==> src/rtl/tff_counter_ctrl.sv <==
// rtl/tff_counter_ctrl.sv - sequencing controller for a W-bit synchronous TFF counter bank
// Drives toggle enables and bank clear from a four-state FSM; terminal count pulses tc.
module tff_counter_ctrl #(
    parameter int W = 2
) (
    input  logic         clk,
    input  logic         clear,
    input  logic         start,
    input  logic         stop,
    input  logic         dir,
    input  logic         oneshot,
    input  logic [W-1:0] mod_val,
    input  logic [W-1:0] q_in,
    output logic [W-1:0] t_out,
    output logic         bank_clear,
    output logic         tc,
    output logic         busy
);

    typedef enum logic [1:0] {
        S_IDLE = 2'b00,
        S_LOAD = 2'b01,
        S_RUN  = 2'b10,
        S_HALT = 2'b11
    } state_t;

    state_t         r_state;
    state_t         w_next;
    logic [W-1:0]   r_mod_lat;
    logic           r_dir_lat;
    logic           r_os_lat;
    logic           w_accept;
    logic           w_term;
    logic [W-1:0]   w_up_t;
    logic [W-1:0]   w_dn_t;
    logic           w_up_acc;
    logic           w_dn_acc;

    // A start is only honoured from a resting state; stop always wins.
    assign w_accept = ((r_state == S_IDLE) || (r_state == S_HALT)) && start && !stop;

    always_ff @(posedge clk) begin
        if (clear) begin
            r_state   <= S_IDLE;
            r_mod_lat <= '0;
            r_dir_lat <= 1'b0;
            r_os_lat  <= 1'b0;
        end else begin
            r_state <= w_next;
            if (w_accept) begin
                r_mod_lat <= mod_val;
                r_dir_lat <= dir;
                r_os_lat  <= oneshot;
            end
        end
    end

    // Bit i toggles when all lower bits are 1 (up) or all lower bits are 0 (down).
    always_comb begin
        w_up_t   = '0;
        w_dn_t   = '0;
        w_up_acc = 1'b1;
        w_dn_acc = 1'b1;
        for (int i = 0; i < W; i++) begin
            w_up_t[i] = w_up_acc;
            w_dn_t[i] = w_dn_acc;
            w_up_acc  = w_up_acc & q_in[i];
            w_dn_acc  = w_dn_acc & ~q_in[i];
        end
    end

    assign w_term = r_dir_lat ? (q_in == r_mod_lat) : (q_in == '0);

    always_comb begin
        w_next     = r_state;
        t_out      = '0;
        bank_clear = 1'b0;
        tc         = 1'b0;
        busy       = 1'b0;
        unique case (r_state)
            S_IDLE: begin
                if (w_accept) w_next = S_LOAD;
            end
            S_LOAD: begin
                busy = 1'b1;
                if (r_dir_lat) bank_clear = 1'b1;
                else           t_out      = q_in ^ r_mod_lat;
                w_next = stop ? S_IDLE : S_RUN;
            end
            S_RUN: begin
                busy = 1'b1;
                if (w_term) begin
                    tc = 1'b1;
                    if (stop) begin
                        w_next = S_IDLE;
                    end else if (r_os_lat) begin
                        w_next = S_HALT;
                    end else if (r_dir_lat) begin
                        bank_clear = 1'b1;
                    end else begin
                        t_out = q_in ^ r_mod_lat;
                    end
                end else if (stop) begin
                    w_next = S_IDLE;
                end else begin
                    t_out = r_dir_lat ? w_up_t : w_dn_t;
                end
            end
            S_HALT: begin
                if (stop)          w_next = S_IDLE;
                else if (w_accept) w_next = S_LOAD;
            end
            default: w_next = S_IDLE;
        endcase
        if (clear) begin
            t_out      = '0;
            bank_clear = 1'b1;
            tc         = 1'b0;
            busy       = 1'b0;
        end
    end

endmodule

==> config.mk <==
export PLATFORM = ihp-sg13g2
export DESIGN_NAME = tff_counter_ctrl
export DESIGN_NICKNAME = d
export VERILOG_FILES = /design/src/rtl/tff_counter_ctrl.sv
export SDC_FILE = /design/constraint.sdc
export NUM_CORES = 1
export LEC_CHECK = 0
export BUFFER_PORTS_ARGS = -buffer_cell sg13g2_buf_1
export CAP_MARGIN = 25
export CORE_AREA = 18 18 81 84
export DETAILED_ROUTE_END_ITERATION = 6
export DIE_AREA = 0 0 99 102
export GPL_TIMING_DRIVEN = 0
export HOLD_SLACK_MARGIN = 0.03
export SYNTH_ARGS = -nofsm -noshare
export SYNTH_HDL_FRONTEND = slang
export SYNTH_SLANG_ARGS = --single-unit
==> constraint.sdc <==
create_clock -name clk -period 1 [get_ports clk]
set_clock_uncertainty 0.05 [all_clocks]
set_input_delay 0.1 -clock clk [delete_from_list [all_inputs] [get_ports clk]]
set_output_delay 0.1 -clock clk [all_outputs]
set_load 0.005 [all_outputs]
==> results of run 1 <==
==> worst paths after layout <==
kind / from / endpoint
setup / recovery: r_mod_lat[1]$_SDFFE_PP0P_ / t_out[1]
hold / removal: start / r_state[1]$_SDFFE_PP0P_
setup reg to reg: r_state[0]$_SDFFE_PP0P_ / r_os_lat$_SDFFE_PP0P_
hold reg to reg: r_os_lat$_SDFFE_PP0P_ / r_state[0]$_SDFFE_PP0P_
==> worst reg2reg max path, delay by kind of cell, from the launching register on <==
family | cells | stage delay (ps)
AND/OR/NAND/NOR | 3 | 300
buffers and inverters | 2 | 220
flip-flops | 1 | 210
multiplexers | 1 | 140
==> synth_stat cells (all sizes together) <==
cell type,count,area (um2)
dfrbpq,6,294
a221oi,1,14.5
nand3,3,27.2
a22oi,2,21.7
tiehi,1,7.26
a21o,3,38.1
a21oi,3,27.2
nor2,5,36.3
buf,1,9.07
nor3,2,18.1
and2,3,27.2
inv,4,21.8
xor2,1,14.5
nor2b,6,58.1
or2,1,9.07
nor4,4,54.4
xnor2,2,29.0
nand2b,1,9.07
o21ai,4,36.3
mux2,4,72.6
==> power breakdown <==
group / internal, W / switching [W]
Combinational: 0.0000459 / 0.0000467
Sequential: 0.000340 / 0.00000715
Clock: 0.0000587 / 0.0000507
Total: 0.000445 / 0.000105
==> cells by family (layout without fill, tap and decap cells) <==
family | count (synthesis) | after routing
buffers and inverters | 5 | 35
other | 1 | 6
DFF | 6 | 6
and+or+nand+nor | 25 | 25
xor gates and xnor gates | 3 | 3
AOI/OAI and AO/OA | 13 | 13
muxes | 4 | 4
==> state kept, by name (all words and copies together) (netlist names) <==
register / count
r_mod_lat: 2
r_state: 2
r_dir_lat: 1
r_os_lat: 1
==> per-layer routing <==
layer	vias up	wire (um)
Metal1	273	-
Metal2	213	1390
Metal3	20	683
Metal4	0	59
Metal5	-	0
==> area by class of cell <==
class	instances	area, um2	share of cell area
multi-input cells	45	537	0.466
flip-flops and latches	6	303	0.263
plain buffers	1	9.07	0.00787
tie cells	6	43.5	0.0378
repair buffers	27	207	0.180
inverters	4	25.4	0.0220
clock buffers	3	27.2	0.0236
==> what timing repair did <==
action | CTS | global route
hold buffers | 0 | 0
gates resized for setup | 13 | 6
setup buffers | 8 | 6
endpoints found under the setup margin | 10 | 10
hold endpoints to repair | 0 | 0
pin swaps | 8 | 6
==> stage by stage <==
stage | cell area, um2 | power, W | hold WS (ps) | instances | setup slack [ps]
2_1_floorplan | 862 | 0.000394 | 121 | 62 | 38.1
3_3_place_gp | 956 | 0.000415 | 230 | 75 | -79.7
3_5_place_dp | 963 | 0.000418 | 232 | 76 | -87.8
4_1_cts | 1090 | 0.000539 | 78.8 | 87 | -111
5_1_grt | 1150 | 0.000577 | 92.5 | 92 | -203
6_report | 1150 | 0.000549 | 83.5 | 92 | -138
==> placed cells by master, fill, tap and decap left out, drive strengths merged <==
master,count
a21oi,3
nand2b,1
inv,4
or2,1
a221oi,1
xor2,1
nand3,3
nor4,4
tiehi,6
a21o,3
nor2,5
o21ai,4
a22oi,2
buf,31
nor3,2
xnor2,2
dfrbpq,6
and2,3
mux2,4
nor2b,6
==> impl_summary.md, run 1 <==
Global route
For this run the aggregate overflow at the end of global routing stands at 0. The Metal3 track demand over resource in global routing is 0.0331. The via count of the first global-routing pass came to roughly 480. The number of antenna violations at the first check in global routing is 0. The largest net degree at the start of global routing is 9.

In the global route stage, Metal4 resource usage came out at 0. The first global-routing pass estimated 3.10 mm of wire. After global routing, the most crowded layer is Metal2. The total routing resource utilization after global routing is 0.0297. For this run, global-route usage on Metal2 was measured as 0.0921.

Synth
The count of different cell masters after synthesis is 22. After synthesis, the largest family of logic cells by area is simple AND/OR/NAND/NOR gates. The number of cells produced by synthesis is between 50 and 60. The number of warnings reported in the yosys synthesis log is 1. In this run the cell area of the synthesized design comes to 826 um2. The compound-cell area share of the yosys netlist is 0.167.

The post-synthesis average cell area is about 14 um2. The parity-gate share of the synthesized area counting xor and xnor cells is 0.0528. After synthesis the netlist holds a flip-flop and latch count of 6.

Of the post-synthesis cell area, the part taken by muxes is 0.0879. The share of synthesized cell area in and, or, nand and nor gates is 0.290. For this run, the register share of the synthesized area comes to 0.356.

Floorplan
The initialized floorplan defines 17 standard-cell rows. Tap insertion was completed with 0 tapcells. In this run the standard cell core region covers between 0.004 and 0.005 mm2. The die width is about 100 um. The initial core utilization is 0.206. The die is slightly above 100 um tall. The die covers a little over 0.01 mm2.

15 I/O pins were placed.

Power
For this design the static power due to leakage is 178 nW. Power spread over the standard cell area amounts to between 400 and 500 mW/mm2. The largest vdd supply drop is about 4300 uV.

Timing
For the final routed database, the setup TNS stands at -577 ps. The pin slew with the least headroom to its limit is approximately 240 ps. The max-fanout violation count was 0. After layout, the worst setup slack is -138 ps. The setup violation total in the final timing report is 8. The number of pins exceeding their max-slew limit in the final report is 0.

The shortest clock period the worst path allows after layout is between 1000 and 1500 ps. Timing would allow up to 879 MHz. Dividing the final minimum period by the clock period gives 1.14. Setup repair after global routing could not meet its margin everywhere. Measured against its own limit, the worst slew margin works out to 0.904.

The final number of hold-violating endpoints is 0.

Route
The via count normalized by instance count is ~5.5. The number of routed nets with antenna violations is 0. Wires add up to about 2.1 mm. Before antenna repair, the detailed router went through 4 iterations. Detailed routing inserted a total of 506 vias. The DRC violation count after routing is 0. After detailed routing, the average wire length per cell comes to between 20 and 25 um. For this block, the initial DRC count from the detailed router was 35.

Finish
For this run, the share of the core covered by cells in the final layout is 0.287. Fill cells in the final layout number 301. The proportion of layout cells with a drive suffix above 1 is 0.283. The number of antenna repair diodes is 0. The number of nets at the end of the flow is ~100. The post-synthesis to final-layout area growth is 39.6%.

Worst hold path
The tightest min-delay check is of the input pin to flip-flop type. The worst hold path was traced through 2 stages.

Critical path
The logic depth of the worst path, buffers included is 6. The required time of the worst setup path is 850 ps. The slack of the worst reg-to-reg path is -50 ps.

The kind of cell with the highest combined delay on the critical path is flip-flops. Along the worst path, the maximum fanout reaches 4. For this run, the slowest stage of the critical path takes 200 ps. The critical path contains buffers and inverters numbering 2 combined. The worst setup path is captured at an output port. On the critical path, the stage with the largest delay is an instance of sg13g2_dfrbpq_2.

The worst-case reg-to-reg path depth is 6. The worst setup path is launched from a flip-flop. The worst setup path is of the flip-flop to output port kind. The signal on the critical path passes through xor2_1 -> buf_1 -> a22oi_1 -> nor4_2 -> a21o_1 -> buf_2. The critical path arrival is 990 ps.

Clocking
The number of buffers inserted during clock tree synthesis is 3. The clock latency reported for the late side of the worst-skew pair is roughly 140 ps. CTS saw 6 sinks.

Clock-pin slew was measured on the worst setup and hold paths at about 40 ps. CTS built an H-tree with a depth of 1. No sink is reached through more buffers than the 2 on the longest clock path. The CTS tree is done.

The clock tree root driver cell is sg13g2_buf_2.

Placed design
The number of input and output port buffers inserted is 13. The placer's final routability congestion estimate is between 0.4 and 0.5. The sum of net half-perimeters after detailed placement is ~1.4 mm.

Flow run
The count of maximum capacitance violations is 0.

Status
The final reports fail on negative setup slack. The flow ran to the end, but the final reports show violations.
No activity file was read; power rests on OpenSTA's default activity.
==> inputs of run 2 (changes only) <==
- CELL_PAD_IN_SITES_DETAIL_PLACEMENT: default -> 1
- CELL_PAD_IN_SITES_GLOBAL_PLACEMENT: default -> 1
- PLACE_DENSITY_LB_ADDON: default -> 0.1
- REMOVE_ABC_BUFFERS: default -> 1
==> run 2 against run 1 <==
Effect of this change: the flow still finishes with violations (negative setup slack); die area did not move; sequential power about the same; design area increased by 0.16%; cell count increased by 2.2%; sequential share of layout area about the same; critical path depth unchanged; combinational power fell by 3.6%; power decreased by 0.40%.
==> impl_summary.md, run 2 (synthesized netlist as in run 1, its figures left out) <==
Status
The flow ran to the end, but the final reports show violations. The checks that failed: negative setup slack.

Placed design
The number of input and output port buffers inserted is 14 (+1). The sum of net half-perimeters after detailed placement is 1.50 mm (+3.5%). The placer's final routability congestion estimate is 0.460 (-2.1%). The placed cell count is 76 (unchanged).

Floorplan
The area inside the core boundary is 0.00401 mm2 (unchanged). The vertical die dimension is 102 um (unchanged). The top-level port count is 15 (unchanged).

The area of the die was 0.0101 mm2 (unchanged). The die width is 99 um (unchanged). The number of tapcells is 0 (unchanged). The row count came to 17 (unchanged). The initial core utilization is 0.206 (unchanged).

Route
The number of routed nets with antenna violations came to 0 (unchanged). The DRC violation count after routing came to 0 (unchanged). The first-pass iteration count of the detailed router is 4 (unchanged). The per-cell routed wire length is 21.3 um (-8.1%). The via count normalized by instance count is 5.10 (-7.4%). The routed wire length was 2.00 mm (-6.1%).

The starting DRC count in detailed routing is 10 (-71%). The via total after detailed routing is 479 (-5.3%).

Flow run
The count of maximum capacitance violations was 0 (unchanged).

Critical path
The capture instance of the worst register-to-register path is r_state[0]$_SDFFE_PP0P_. The critical path launch point is r_mod_lat[1]$_SDFFE_PP0P_. The most numerous cell type found on the critical path is sg13g2_buf_2. The worst setup path is of the flip-flop to output port kind. The largest stage delay on the critical path came to 210 ps (about the same). The critical path arrival is 990 ps (about the same). The biggest fanout along the worst timing path was 5 (+1). The required time of the worst setup path is 850 ps (about the same).

The endpoint kind of the worst setup timing path is an output port. The worst setup path is launched from a flip-flop. The cell type of the slowest stage on the worst timing path is sg13g2_dfrbpq_2. The launch instance of the worst register-to-register path is r_mod_lat[1]$_SDFFE_PP0P_. The slack of the worst reg-to-reg path was -30 ps (+20 ps). The worst-case reg-to-reg path depth is 6 (unchanged).

Walking the worst path, the cells encountered are xor2_1 -> nor2_1 -> a221oi_1 -> buf_2 -> nor3_2 -> buf_2.

Timing
The pin slew with the least headroom to its limit came to 219 ps (-22.9 ps). The number of pins exceeding their max-slew limit in the final report is 0 (unchanged). Setup repair after global routing could not meet its margin everywhere. The final critical-path setup slack was -135 ps (+2.43 ps). The relative slew slack is 0.913 (+0.00914). The maximum operating frequency came to 881 MHz (+0.21%). The shortest clock period the worst path allows after layout is 1140 ps (-2.42 ps). The setup violation total in the final timing report is 5 (-3). The final number of hold-violating endpoints was 0 (unchanged).

The final period utilization is 1.14 (-0.00242). The max-fanout violation count was 0 (unchanged). The setup TNS came to -426 ps (+151 ps).

Power
The final total power is 0.000547 W (-0.40%). The largest vdd supply drop was 3200 uV (-25%). The power density relative to cell area is 474 mW/mm2 (-0.56%). The leakage dissipation was 172 nW (-3.4%).

Global route
The via count of the first global-routing pass is 551 (+16%). The largest net degree at the start of global routing is 9 (unchanged). The wire length of the first global-routing pass came to 3.25 mm (+4.9%). The number of antenna violations at the first check in global routing was 0 (unchanged). The total routing resource utilization after global routing is 0.0299 (+0.000209). The overall overflow remaining after global route is 0 (unchanged).

Clocking
The clock latency reported for the late side of the worst-skew pair is 140 ps (about the same). The clock-pin slew on the worst setup and hold paths came to 40 ps (about the same). TritonCTS built the clock tree. The number of clock sinks is 6 (unchanged). The number of buffers on the longest clock path is 2 (unchanged).

The clock tree root driver cell is sg13g2_buf_2. The count of H-tree levels built during CTS came to 1 (unchanged). The number of buffers inserted during clock tree synthesis was 3 (unchanged).

Finish
In the layout the commonest cells are sg13g2_buf_1, sg13g2_buf_2, sg13g2_tiehi, sg13g2_nor2_1, sg13g2_dfrbpq_2. The number of nets at the end of the flow is 106 (+1.9%). The largest registers in the layout are r_mod_lat x2, r_state x2. Leaving out fill and tap cells, the most frequent cell in the layout is sg13g2_buf_1. The number of fill cells was 318 (+5.6%). The proportion of layout cells with a drive suffix above 1 is 0.234 (-0.0486). Compared with the post-synthesis result, the final layout area differs by 39.8%.

The number of antenna repair diodes is 0 (unchanged). The non-filler instance count after layout is 94 (+2.2%).

Worst hold path
The endpoint of the worst hold-timing path is r_state[1]$_SDFFE_PP0P_. The worst hold path begins at start. The path type of the worst min-delay path is input pin to flip-flop. The worst hold path depth is 2 (unchanged).
-- run 2: what timing repair did --
item,CTS,global route
setup endpoints to repair,10,10
hold buffers,0,0
setup buffers,15,0
resized for setup,13,3
pin swaps,10,2
-- run 2: layout make-up --
| cell class | instances | area [um2] | share of cell area |
|---|---|---|---|
| multi-input combinational | 45 | 526 | 0.456 |
| sequential | 6 | 303 | 0.263 |
| timing repair buffer | 30 | 232 | 0.201 |
| tie | 6 | 43.5 | 0.0377 |
| clock buffer | 3 | 27.2 | 0.0236 |
| inverter | 4 | 21.8 | 0.0189 |
-- run 2: critical path: cells and delay by family, from the launching register on --
family,cells,cell delay (ps)
buf+inv,2,230
xor+xnor,1,150
simple gates,2,90
compound gates,1,160
flops,1,210
-- run 2: through the flow --
step / setup WS [ps] / cell area [um2] / hold WS [ps] / util
after floorplan: 39.1 / 853 / 103 / -
after global placement: -193 / 954 / 229 / 0.238
after detailed placement: -167 / 962 / 231 / 0.240
after CTS: -141 / 1140 / 78.5 / 0.284
after global routing: -223 / 1150 / 73.8 / 0.288
final: -135 / 1150 / 72.9 / 0.288
-- run 2: worst max-delay path by stage --
stage / to / slack [ps] / depth (start not counted)
3_5_place_dp: t_out[1] / -170 / 5
3_3_place_gp: t_out[1] / -190 / 5
5_1_grt: tc / -220 / 6
2_1_floorplan: r_dir_lat$_SDFFE_PP0P_ / 40 / 4
6_report: tc / -140 / 6
4_1_cts: tc / -140 / 6
-- run 2: report_power, final --
part           switching (W)  internal [W]
logic              0.0000438     0.0000456
registers         0.00000660      0.000340
clock network      0.0000525     0.0000588
-- run 2: metal layers --
layer	vias up	wire, um	global-route usage
Metal5	-	0	0
Metal2	203	1110	0.0757
Metal4	0	0	0
Metal3	0	886	0.0468
Metal1	276	-	-
==> inputs of run 3 (changes only) <==
- ABC_AREA: default -> 1
- CELL_PAD_IN_SITES_DETAIL_PLACEMENT: 1 -> default
- CELL_PAD_IN_SITES_GLOBAL_PLACEMENT: 1 -> default
- PLACE_DENSITY_LB_ADDON: 0.1 -> default
==> run 3 against run 2 <==
Effect of this change: clock-buffer cell count unchanged; clock power about the same; the run still ends with negative setup slack unresolved; critical path type unchanged; wire length down 14%; via count down 11%; setup slack improved by 72 ps; non-clock buffer count decreased by 6; maximum frequency rose by 6.8%; sequential share of layout area rose by 3.2 points; highest routed layer is now Metal4; largest cell class unchanged; cell count shrank 6.4%; critical path depth is 1 higher; sequential cell count stayed put.
==> impl_summary.md, run 3 <==
Status
The flow ran to the end, but the final reports show violations. The checks that failed: negative setup slack.

Power
The proportion of power drawn by flip-flops and latches is 0.650 (+0.017). The final total power is 0.000540 W (-1.4%). The largest vdd supply drop is 3870 uV (+21%). The internal portion of total power is 0.000438 W (-1.4%). The leakage dissipation came to 188 nW (+9.2%). The share of power burned in combinational logic is 0.147 (-0.016). The switching part of the total is 0.188 (about the same). The power density relative to cell area is 530 mW/mm2 (+12%). The clock group share of total power is 0.202 (-0.002).

The switching component of the power is 0.000101 W (-1.4%).

Floorplan
The vertical die dimension was 102 um (unchanged). The die width is 99 um (unchanged). The initial core utilization was 0.190 (-0.0158). The area of the die is 0.0101 mm2 (unchanged). The area inside the core boundary is 0.00401 mm2 (unchanged). The top-level port count is 15 (unchanged). The number of tapcells is 0 (unchanged). The row count is 17 (unchanged).

Finish
The proportion of layout cells with a drive suffix above 1 was 0.216 (-0.0181). In the layout the commonest cells are sg13g2_buf_1, sg13g2_inv_1, sg13g2_a21oi_1, sg13g2_buf_2, sg13g2_nand3_1. The number of antenna repair diodes is 0 (unchanged).

In the final layout, the registers with the most flip-flops are r_mod_lat x2, r_state x2. The number of nets at the end of the flow is 100 (-5.7%). The area growth from synthesis to layout is 33.6%.

The library cell used most frequently in the layout, excluding fill and tap cells, is sg13g2_buf_1. The summed area of non-filler cells in the final layout is 0.00102 mm2 (-12%). The final core utilization was 0.254 (-0.0339).

Critical path
The required time of the worst setup path is 850 ps (about the same). The capture instance of the worst register-to-register path is r_dir_lat$_SDFFE_PP0P_. The kind of cell with the highest combined delay on the critical path is buffers and inverters.

The cell type of the slowest stage on the worst timing path is sg13g2_dfrbpq_1. The critical path arrival is 910 ps (-80 ps). The buffer and inverter count on the worst path is 3 (+1). The worst-case reg-to-reg path depth is 6 (unchanged). The largest stage delay on the critical path came to 180 ps (-30 ps). The critical setup path kind is flip-flop to output port. The worst setup path is launched from a flip-flop. Traced cell by cell, the critical path runs through xnor2_1 -> buf_1 -> buf_1 -> nor2_1 -> nand3_1 -> a21oi_1 -> buf_2. The biggest fanout along the worst timing path is 2 (-3). The slack of the worst reg-to-reg path came to 80 ps (+110 ps).

The launch instance of the worst register-to-register path is r_state[1]$_SDFFE_PP0P_. Among the stages of the critical path, the cell type that occurs most often is sg13g2_buf_1. The worst setup path is captured at an output port.

Route
The DRC violation count after routing was 0 (unchanged). The per-cell routed wire length is 19.5 um (-8.4%). The starting DRC count in detailed routing is 24 (+14). The number of routed nets with antenna violations came to 0 (unchanged). The first-pass iteration count of the detailed router is 4 (unchanged). The via total after detailed routing is 428 (-11%). The routed wire length is 1.71 mm (-14%). The via count normalized by instance count was 4.86 (-4.6%).

Worst hold path
The startpoint identified for the worst hold timing path is oneshot. The endpoint of the worst hold-timing path is r_os_lat$_SDFFE_PP0P_. The worst hold path depth is 3 (+1). The path type of the worst min-delay path is input pin to flip-flop.

Clocking
TritonCTS built the clock tree. The clock-pin slew on the worst setup and hold paths is 40 ps (about the same). The number of buffers on the longest clock path is 2 (unchanged). Clock tree synthesis selected as its root buffer the cell sg13g2_buf_2. The clock latency reported for the late side of the worst-skew pair is 140 ps (about the same).

The number of clock sinks is 6 (unchanged). The count of hold buffers inserted by post-cts repair is 0 (unchanged). The count of H-tree levels built during CTS is 1 (unchanged).

The number of buffers inserted during clock tree synthesis is 3 (unchanged).

Global route
The wire length of the first global-routing pass is 2.76 mm (-15%). The largest net degree at the start of global routing is 9 (unchanged). The via count of the first global-routing pass was 454 (-18%).

The overall overflow remaining after global route is 0 (unchanged). The total routing resource utilization after global routing is 0.0261 (-0.00386). The number of antenna violations at the first check in global routing is 0 (unchanged).

Synth
By area, the combinational part of the netlist is dominated by simple AND/OR/NAND/NOR gates. The leading cell type by number of instances after synthesis is sg13g2_inv_1. The post-synthesis average cell area is 13.4 um2 (-7.7%). For this run, the leading register cell type out of synthesis is sg13g2_dfrbpq_1.

The synthesized area is 762 um2 (-7.7%). The compound-cell area share of the yosys netlist was 0.143 (-0.0241). The largest total area in the synthesized netlist belongs to sg13g2_dfrbpq_1.

The number of warnings reported in the yosys synthesis log is 1 (unchanged). The share of synthesized cell area in and, or, nand and nor gates was 0.279 (-0.0116). In the synthesized netlist, the cells that appear most often are sg13g2_inv_1, sg13g2_a21oi_1, sg13g2_nand3_1.

The count of different cell masters after synthesis is 19 (-14%). By area the synthesized netlist is led by sg13g2_dfrbpq_1, sg13g2_a21oi_1, sg13g2_nand3_1, sg13g2_xnor2_1, sg13g2_inv_1. The share of synthesized area spent on multiplexers came to 0 (-0.0879). The number of synthesized register bits is 6 (unchanged). The post-synthesis sequential area ratio is 0.386 (+0.0296). The number of cells produced by synthesis is 57 (unchanged). The parity-gate share of the synthesized area counting xor and xnor cells was 0.0762 (+0.0234). The share of the synthesized area in the top cell type came to 0.386 (+0.0296).

Timing
The setup violation total in the final timing report is 3 (-2). The max-fanout violation count is 0 (unchanged). The shortest clock period the worst path allows after layout is 1060 ps (-72.0 ps). The final critical-path setup slack is -63.4 ps (+72.0 ps). The pin slew with the least headroom to its limit is 130 ps (-88.9 ps).

The relative slew slack came to 0.948 (+0.0355). The final number of hold-violating endpoints came to 0 (unchanged). The final period utilization is 1.06 (-0.0720). The number of pins exceeding their max-slew limit in the final report is 0 (unchanged).

The maximum operating frequency is 940 MHz (+6.8%). The setup TNS is -133 ps (+293 ps). Setup repair after global routing could not meet its margin everywhere.

Placed design
The post-detailed-placement cell area is 885 um2 (-7.9%). The sum of net half-perimeters after detailed placement is 1.29 mm (-14%). The placer's final routability congestion estimate is 0.468 (+1.6%). The number of input and output port buffers inserted is 14 (unchanged).

Flow run
The count of maximum capacitance violations was 0 (unchanged).
run 3: cell count changes after synthesis, sizes merged, moves of 2 or more:
cell and change:
nand2 +6, a21oi +5, and2 -3, xnor2 +2
nor2b -6, nand3 +4, a22oi -2, nor4 -3
a21o -3, mux2 -4, nor2 -2, inv +7
run 3: worst max-delay path by stage:
stage	from	to	slack (ps)	depth (start not counted)
after global routing	r_mod_lat[1]$_SDFFE_PP0P_	t_out[1]	-150	6
final	r_mod_lat[1]$_SDFFE_PP0P_	t_out[1]	-60	7
after CTS	r_state[1]$_SDFFE_PP0P_	t_out[0]	-50	7
after detailed placement	r_state[1]$_SDFFE_PP0P_	r_mod_lat[1]$_SDFFE_PP0P_	-70	4
after global placement	r_state[1]$_SDFFE_PP0P_	r_mod_lat[1]$_SDFFE_PP0P_	-40	4
after floorplan	r_state[1]$_SDFFE_PP0P_	r_dir_lat$_SDFFE_PP0P_	80	4
run 3: worst min-delay path: cells and delay by family:
| family | cells | cell delay [ps] |
|---|---|---|
| buf+inv | 1 | 50 |
| compound gates | 2 | 110 |
run 3: what timing repair did:
action	in CTS	in global routing
hold endpoints to repair	0	0
gates resized for setup	4	4
pin swaps	4	6
endpoints found under the setup margin	8	6
cloned	0	0
setup buffers	8	2
run 3: final cells by class:
class                      instances  area, um2
fill                             294       2990
multi-input combinational         38        390
sequential                         6        299
timing repair buffer              24        191
inverter                          11       67.1
tie                                6       43.5
clock buffer                       3       27.2
run 3: per-stage QoR:
stage | hold WS (ps) | cells | setup WS [ps]
final | 101 | 88 | -63.4
after CTS | 109 | 86 | -47.6
after floorplan | 103 | 61 | 80.4
after detailed placement | 241 | 75 | -67.8
after global placement | 238 | 75 | -42.0
after global routing | 103 | 88 | -154
run 3: layer usage:
metal / wire, um / track usage / share of wire
Metal2: 1080 / 0.0780 / 0.63
Metal3: 591 / 0.0312 / 0.35
Metal4: 37 / 0 / 0.022
Metal5: 0 / 0 / 0
run 3: logic make-up (layout without fill, tap and decap cells):
family	after synthesis	in the layout
AO/OA/AOI/OAI	12	12
AND/OR/NAND/NOR	22	22
flip-flops	6	6
buffers and inverters	12	38
other	1	6
XOR/XNOR	4	4
run 3: power by group through the flow:
stage	Combinational (W)	Sequential [W]	Clock, W
global placement	0.0000636	0.000352	0
global route	0.0000911	0.000351	0.000125
finish	0.0000795	0.000351	0.000109
floorplan	0.0000423	0.000351	0
CTS	0.0000756	0.000350	0.000111
detailed placement	0.0000664	0.000352	0
